File: src/rtl/interrupt_acknowledge_sequencer.sv
// rtl/interrupt_acknowledge_sequencer.sv - INTA cycle sequencer, ISR and vector/CALL byte generation.
// Optional spurious IRQ7 handling is enabled by defining PIC_SPURIOUS_IRQ7_EN.
module interrupt_acknowledge_sequencer (
    input  logic       clock,
    input  logic       reset,
    input  logic       write_initial_command_word_1,
    input  logic       interrupt_acknowledge_n,
    input  logic       u8086_or_mcs80_config,
    input  logic [7:0] interrupt,
    input  logic [7:0] end_of_interrupt,
    input  logic [2:0] priority_rotate,
    input  logic [4:0] interrupt_vector_base,
    input  logic [2:0] call_address_low,
    input  logic [7:0] call_address_high,
    output logic       interrupt_to_cpu,
    output logic [7:0] acknowledge_interrupt,
    output logic       end_of_acknowledge_sequence,
    output logic [7:0] in_service_register,
    output logic [7:0] highest_level_in_service,
    output logic       out_control_logic_data,
    output logic [7:0] control_logic_data
);

    typedef enum logic [1:0] {
        IDLE = 2'd0,
        ACK1 = 2'd1,
        ACK2 = 2'd2,
        ACK3 = 2'd3
    } state_t;

    state_t     state;
    state_t     next_state;
    logic       inta_q;
    logic       falling;
    logic       rising;
    logic       start;
    logic       start_ok;
    logic       finish;
    logic [2:0] level_q;
    logic [2:0] start_level;
    logic [7:0] set_mask;
    logic       drive_next;
    logic [7:0] data_next;

    assign falling = inta_q & ~interrupt_acknowledge_n;
    assign rising  = ~inta_q & interrupt_acknowledge_n;

    function automatic logic [2:0] encode(input logic [7:0] onehot);
        logic [2:0] idx;
        idx = 3'd0;
        for (int i = 0; i < 8; i++) begin
            if (onehot[i]) idx = 3'(i);
        end
        return idx;
    endfunction

    // A request of zero only gets here with spurious handling, and then reports level 7.
    assign start_level = (interrupt != 8'h00) ? encode(interrupt) : 3'd7;
    assign set_mask    = start ? interrupt : 8'h00;

    always_comb begin
        next_state = state;
        start      = 1'b0;
        finish     = 1'b0;
`ifdef PIC_SPURIOUS_IRQ7_EN
        start_ok   = 1'b1;
`else
        start_ok   = (interrupt != 8'h00);
`endif
        case (state)
            IDLE: begin
                if (falling && start_ok) begin
                    next_state = ACK1;
                    start      = 1'b1;
                end
            end
            ACK1: begin
                if (falling) next_state = ACK2;
            end
            ACK2: begin
                if (u8086_or_mcs80_config && rising) begin
                    next_state = IDLE;
                    finish     = 1'b1;
                end else if (!u8086_or_mcs80_config && falling) begin
                    next_state = ACK3;
                end
            end
            ACK3: begin
                if (rising) begin
                    next_state = IDLE;
                    finish     = 1'b1;
                end
            end
            default: next_state = IDLE;
        endcase
        if (write_initial_command_word_1) begin
            next_state = IDLE;
            start      = 1'b0;
            finish     = 1'b0;
        end
    end

    // Bus drive follows the state being entered so each byte appears with its pulse.
    always_comb begin
        drive_next = 1'b0;
        data_next  = 8'h00;
        if (!interrupt_acknowledge_n) begin
            case (next_state)
                ACK1: begin
                    if (!u8086_or_mcs80_config) begin
                        drive_next = 1'b1;
                        data_next  = 8'hCD;
                    end
                end
                ACK2: begin
                    drive_next = 1'b1;
                    if (u8086_or_mcs80_config) data_next = {interrupt_vector_base, level_q};
                    else                       data_next = {call_address_low, level_q, 2'b00};
                end
                ACK3: begin
                    if (!u8086_or_mcs80_config) begin
                        drive_next = 1'b1;
                        data_next  = call_address_high;
                    end
                end
                default: begin
                    drive_next = 1'b0;
                    data_next  = 8'h00;
                end
            endcase
        end
    end

    always_ff @(posedge clock) begin
        if (reset) begin
            state                       <= IDLE;
            inta_q                      <= 1'b1;
            interrupt_to_cpu            <= 1'b0;
            acknowledge_interrupt       <= 8'h00;
            level_q                     <= 3'd0;
            end_of_acknowledge_sequence <= 1'b0;
            in_service_register         <= 8'h00;
            out_control_logic_data      <= 1'b0;
            control_logic_data          <= 8'h00;
        end else begin
            state                       <= next_state;
            inta_q                      <= interrupt_acknowledge_n;
            end_of_acknowledge_sequence <= finish;
            out_control_logic_data      <= drive_next;
            control_logic_data          <= data_next;
            in_service_register         <= (in_service_register | set_mask) & ~end_of_interrupt;
            if (write_initial_command_word_1) begin
                interrupt_to_cpu      <= 1'b0;
                acknowledge_interrupt <= 8'h00;
            end else if (start) begin
                interrupt_to_cpu      <= 1'b0;
                acknowledge_interrupt <= interrupt;
                level_q               <= start_level;
            end else begin
                interrupt_to_cpu      <= (state == IDLE) && (interrupt != 8'h00);
            end
        end
    end

    // Walk from the lowest priority down to the highest so the highest set level wins.
    always_comb begin
        logic [2:0] idx;
        highest_level_in_service = 8'h00;
        idx = 3'd0;
        for (int i = 7; i >= 0; i--) begin
            idx = priority_rotate + 3'd1 + 3'(i);
            if (in_service_register[idx]) highest_level_in_service = 8'h01 << idx;
        end
    end

endmodule

File: config.mk
export PLATFORM = ihp-sg13g2
export DESIGN_NAME = interrupt_acknowledge_sequencer
export DESIGN_NICKNAME = d
export VERILOG_FILES = /design/src/rtl/interrupt_acknowledge_sequencer.sv
export SDC_FILE = /design/constraint.sdc
export NUM_CORES = 1
export LEC_CHECK = 0
export BUFFER_PORTS_ARGS = -buffer_cell sg13g2_buf_2
export CAP_MARGIN = 30
export CORE_ASPECT_RATIO = 1.25
export CORE_MARGIN = 17
export CORE_UTILIZATION = 35
export CTS_CLUSTER_SIZE = 6
export DETAILED_ROUTE_END_ITERATION = 8
export GPL_ROUTABILITY_DRIVEN = 0
export SLEW_MARGIN = 20
export SYNTH_ARGS = -nofsm -noshare
export SYNTH_HDL_FRONTEND = slang
export SYNTH_SLANG_ARGS = --single-unit
File: constraint.sdc
create_clock -name clock -period 4.8 [get_ports clock]
set_input_delay 0.96 -clock clock [delete_from_list [all_inputs] [get_ports clock]]
set_output_delay 0.96 -clock clock [all_outputs]
set_load 0.005 [all_outputs]
==> run metrics, run 1 <==
CTS tree=done; Die Ht=approximately 170 um; Yosys cell types=34; Port Buffers=74; GRT Total Usage=under 10%; area grow syn2layout=15.6%; initial antenna violation count=0; ant diodes=0; VDD IR max=1.31 mV; Critical Setup Path Class=primary input to primary output; CTS clock-pin slew for the worst setup and hold paths=~0.04 ns; RSZ-0062 raised after global routing=no; CP arrival=between 2 and 3 ns; drt first pass iters=5; critical-path cell list=buf_2 > buf_1 > buf_1 > buf_1 > nand2b_1 > nand3_1 > nand3_1 > mux2_1 > a221oi_1 > o21ai_1 > buf_2; most frequent CP cell=buf_1; total CTS buffers=9; post-CTS sizing=0; Crit path largest cell delay=0.20 ns; hold_sp=acknowledge_interrupt[6]; Rel. slew slack=approximately 86%; grt total ovfl=0; overall power=641 uW; Post-Syn Area=between 5000 and 6000 um2; Die Area=approximately 26000 um2; Worst Skew=around 0.0022 ns; DP Worst Slack=1.26 ns; num ports=75; WL/cell=about 26 um; Row Count=36; Initial Utilization=36.3%; Fin Hold WS=just over 0.3 ns; Worst Path Max Fanout=8; f_max=approximately 280 MHz; Max-cap violations=0; share of layout cells above drive strength 1=~17%; Clk network pwr share=21.9%; Main synth FF type=dfrbpq_1; crit end category=primary output; vias in the first global route=~3300; crit path from=priority_rotate[0]; synth warn=1; largest net degree at the start of global routing=9; root cell of the clock tree=buf_4; Clock H-tree levels=3; Internal=504 uW; vias post-DR=around 3400; net switching power=between 100 and 150 uW; clk sinks=33; hold crit path type=flop to flop; Core ar.=roughly 15000 um2; sw frac=roughly a fifth; most frequent cells in the layout=buf_2 (74), nand2_1 (49), a21oi_1 (38), buf_1 (36); Seq cells post-synth=33; tap cells=0; Mean Syn Cell Area=around 14 um2; PnR worst setup slack=1.24 ns; deepest clock path buffer count=2; Routed Wire Length=between 10000 and 15000 um; register area share after synthesis=approximately 29%; fillcell total=roughly 1000; Slew Limit Fails=0; Setup Viol. Count Final=0; DRT antenna net count=0; CP max-delay cell=nand3_1; final count of hold timing violations=0; PwrDens=approximately 100 nW/um2; DP HPWL=11400 um; RR Startpoint=inta_q; status=complete, no violations; final setup TNS=0 ns; DRT iter0 DRCs=roughly 270; minimum clock period=about 3.6 ns; CP Data Required Time=3.84 ns; Worst Setup Start Kind=primary input; DRC viols=0; most common cell after layout, fill and taps aside=buf_2; sequential share of power=slightly below 60%; Tcrit/Tclk final=about three quarters; DIE WIDTH=about 150 um; Clk Latency, worst-skew pair=~0.22 ns; post-CTS setup repair buffer count=0; CTS Hold Bufs=0; Cells after Synth=408; max-fanout violation count=0; via/cell ratio=between 6 and 7; # nets final=between 500 and 600; Comb pwr share=a little under a fifth; P_leak=569 nW; global-route wire length before repair=about 22000 um; Slew @ Worst Pin=0.339 ns
==> layer usage <==
| metal | global-route usage [%] | wire (um) | up-vias |
|---|---|---|---|
| Metal1 | - | - | 1654 |
| Metal5 | 0 | 1 | - |
| Metal3 | 10.6 | 5690 | 161 |
| Metal2 | 19.6 | 7350 | 1537 |
| Metal4 | 0.107 | 816 | 2 |
==> kinds of logic (layout without fill, tap and decap cells) <==
kind of cell | Yosys count | after routing | synth area share (%)
compound gates | 98 | 98 | 18.0
xor+xnor | 1 | 1 | 0.262
buf+inv | 61 | 144 | 10.3
flops | 33 | 33 | 29.2
mux | 31 | 31 | 13.1
other cells | 1 | 33 | 0.131
simple gates | 183 | 183 | 29.0
==> sequential cells by signal (all words and copies together), names as in the netlist <==
register and flops:
end_of_acknowledge_sequence 1, level_q 3, out_control_logic_data 1, state 2, acknowledge_interrupt 8, inta_q 1, interrupt_to_cpu 1, in_service_register 8
control_logic_data 8
==> Yosys cell counts (4+ instances only) <==
master / count / area (um2)
inv_1: 18 / 98.0
and2_1: 7 / 63.5
nor4_1: 4 / 43.5
nand3b_1: 4 / 50.8
mux2_1: 23 / 417
a221oi_1: 11 / 160
dfrbpq_1: 33 / 1620
nand3_1: 23 / 209
nor2b_1: 8 / 72.6
nor3_1: 30 / 272
mux4_1: 8 / 305
a21oi_1: 38 / 345
nor2_1: 28 / 203
buf_1: 15 / 109
nand2b_1: 11 / 99.8
or2_1: 5 / 45.4
a21o_1: 9 / 114
a22oi_1: 8 / 86.8
buf_2: 21 / 191
and3_1: 4 / 50.8
buf_4: 4 / 58.1
o21ai_1: 32 / 290
nand2_1: 49 / 356
==> power groups by stage <==
stage                     Clock (mW)  Combinational [mW]  Sequential, mW
final                          0.141               0.119           0.382
after global routing           0.159               0.130           0.382
after CTS                      0.145               0.117           0.382
after detailed placement           0               0.117           0.386
after global placement             0               0.116           0.386
after floorplan                    0              0.0845           0.384
==> worst max-delay path, delay by kind of cell <==
kind / cells / cell delay (ns)
AO/OA/AOI/OAI: 2 / 0.26
multiplexers: 1 / 0.20
AND/OR/NAND/NOR: 3 / 0.51
buffers and inverters: 5 / 0.67
==> per-stage QoR <==
step	instance area [um2]	utilization, %	std cells
floorplan	5760	-	440
global placement	6230	40.9	507
detailed placement	6230	40.9	507
CTS	6390	42.0	523
global route	6390	42.0	523
finish	6390	42.0	523
==> final cells by class <==
cell class	instances	area [um2]	share of cell area, %
multi-input cells	313	3340	52.2
flip-flops and latches	33	1620	25.3
repair buffers	110	933	14.6
tie cells	33	240	3.75
clock buffers	9	131	2.04
inverters	18	98.0	1.53
clock inverters	7	38.1	0.596
==> path summary, 6_finish.rpt <==
path	cells after the start	endpoint	slack (ns)
worst max-delay path	11	highest_level_in_service[4]	1.24
worst min-delay path	2	acknowledge_interrupt[6]	0.30
worst max register to register	7	control_logic_data[1]	3.38
worst min register to register	2	acknowledge_interrupt[6]	0.30
Note: power is estimated with default switching activity, not from simulation.
==> run 2, diff against run 1 <==
- clock period: 4.8 -> 3.35 ns (I/O delays scaled with it)
==> run 2 against run 1 <==
Wire length up 0.12%. Worst setup slack worse by 0.74 ns. Die area stayed put. Largest power group unchanged. Sequential share of layout area is essentially flat. Combinational power grew 43%. Register-to-register slack worse by 1.4 ns. Non-clock buffer count unchanged. Sequential power increased by 43%. Core utilization barely moved. Clock-buffer cell count stayed put. Clock skew rose by 0.0021 ns. Critical path type unchanged.
==> run metrics, run 2 (synthesis results as in run 1) <==
post-CTS sizing=0 (unchanged); top flop regs=acknowledge_interrupt (8), control_logic_data (8), in_service_register (8); GRT Total Usage=7.39% (+0.078 points); Bufs and invs on worst path=5 (unchanged); share of layout cells above drive strength 1=17.6% (+0.38 points); most used routing layer=Metal2; Clk Latency, worst-skew pair=0.22 ns (about the same); Worst Hold End=acknowledge_interrupt[5]; P_leak=573 nW (+0.65%); Worst Path Max Fanout=8 (unchanged); Die Area=25600 um2 (unchanged); CTS tree=done; final setup TNS=0 ns (unchanged); CTS clock-pin slew for the worst setup and hold paths=0.04 ns (about the same); most common cell after layout, fill and taps aside=buf_2; num ports=75 (unchanged); grt total ovfl=0 (unchanged); area grow syn2layout=15.6% (about the same); initial antenna violation count=0 (unchanged); CP top delay family=buffers and inverters; DRT antenna net count=0 (unchanged); Tcrit/Tclk final=about 85%; total CTS buffers=9 (unchanged); VDD IR max=2.18 mV (+66%); hold crit path type=flop to flop; most frequent CP cell=buf_1; Fin Hold WS=0.305 ns (+0.00122 ns); max-fanout violation count=0 (unchanged); CP arrival=2.18 ns (-0.42 ns); cell count of the worst hold path=2 (unchanged); f_max=between 300 and 400 MHz; Worst Skew=0.00432 ns (+0.00208 ns); R2R Setup Slk=1.94 ns (-1.44 ns); CP Data Required Time=2.68 ns (-1.16 ns); final core occ=42.0% (about the same); CTS Hold Bufs=0 (unchanged); Core ar.=15200 um2 (unchanged); most frequent cells in the layout=buf_2 (76), nand2_1 (49), a21oi_1 (38), buf_1 (34); Slew Limit Fails=0 (unchanged); DIE WIDTH=146 um (unchanged); grt Metal3 use=10.6% (+0.082 points); status=complete, no violations; Routed Wire Length=13900 um (+0.12%); Slew @ Worst Pin=0.322 ns (-0.0170 ns); Setup Viol. Count Final=0 (unchanged); drt first pass iters=4 (-1); hold_sp=acknowledge_interrupt[5]; DRT iter0 DRCs=247 (-8.9%); Initial Utilization=36.3% (unchanged); PwrDens=144 nW/um2 (+43%); deepest clock path buffer count=2 (unchanged); global-route wire length before repair=21700 um (+0.54%); clk sinks=33 (unchanged); CP max-delay cell=mux4_1; R2R depth=7 (unchanged); Crit path largest cell delay=0.25 ns (+0.05 ns); vias post-DR=3352 (-0.060%); Metal4 Use GR=0.0535% (-0.054 points); Max-cap violations=0 (unchanged); DRC viols=0 (unchanged); root cell of the clock tree=buf_4; ant diodes=0 (unchanged); critical-path cell list=buf_2 > buf_1 > buf_1 > nor2b_1 > nor2_1 > mux4_1 > buf_1 > and3_1 > o21ai_1 > o21ai_1 > buf_2; Port Buffers=74 (unchanged); RR Endpoint=control_logic_data[1]; WL/cell=26.5 um (+0.12%); tap cells=0 (unchanged); via/cell ratio=6.41 (about the same); crit end category=primary output; Worst Setup Start Kind=primary input; largest net degree at the start of global routing=9 (unchanged); Clock H-tree levels=3 (unchanged); RSZ-0062 raised after global routing=no; DP HPWL=11300 um (-0.79%); # nets final=558 (unchanged); Critical Setup Path Class=primary input to primary output; Metal2 Use GR=19.9% (+0.30 points); final count of hold timing violations=0 (unchanged); vias in the first global route=3273 (+0.092%); Rel. slew slack=87.2% (+0.68 points); post-CTS setup repair buffer count=0 (unchanged); RR Startpoint=inta_q; Row Count=36 (unchanged); Die Ht=175 um (unchanged); minimum clock period=around 2.8 ns
## run 2: worst max-delay path by stage
stage	end	slack [ns]	cells after the start	start
5_1_grt	highest_level_in_service[3]	0.36	9	priority_rotate[0]
6_report	highest_level_in_service[3]	0.50	11	priority_rotate[0]
3_3_place_gp	highest_level_in_service[3]	0.50	11	priority_rotate[0]
2_1_floorplan	highest_level_in_service[2]	1.02	8	priority_rotate[1]
4_1_cts	highest_level_in_service[3]	0.51	9	priority_rotate[0]
3_5_place_dp	highest_level_in_service[3]	0.52	9	priority_rotate[0]
## run 2: final cells by class
class,instances,area [um2]
Tie cell,33,240
Clock inverter,7,38.1
Multi-Input combinational cell,313,3340
Inverter,18,98.0
Clock buffer,9,131
Sequential cell,33,1620
Fill cell,985,8820
Timing Repair Buffer,110,936
## run 2: worst register-to-register path: cells and delay by family, from the launching register on
kind / cells / stage delay (ns)
and+or+nand+nor: 3 / 0.52
AOI/OAI and AO/OA: 3 / 0.40
DFF: 1 / 0.22
buffers and inverters: 1 / 0.15
## run 2: per-stage QoR
step                instances  total power [mW]  setup WS (ns)  instance area (um2)
finish                    523             0.921          0.505                 6400
global route              523             0.962          0.358                 6400
CTS                       523             0.925          0.514                 6400
detailed placement        507             0.721          0.519                 6230
global placement          507             0.720          0.505                 6230
floorplan                 440             0.672           1.02                 5760
## run 2: layer usage
metal / vias up / routed length, um
Metal5: - / 0
Metal4: 0 / 976
Metal3: 153 / 5740
Metal2: 1544 / 7150
Metal1: 1655 / -
## run 2: power by group
part / internal (mW) / switching (mW) / total, mW
Clock: 0.105 / 0.0990 / 0.204
Combinational: 0.0767 / 0.0934 / 0.170
Sequential: 0.542 / 0.00485 / 0.546
Total: 0.723 / 0.197 / 0.921
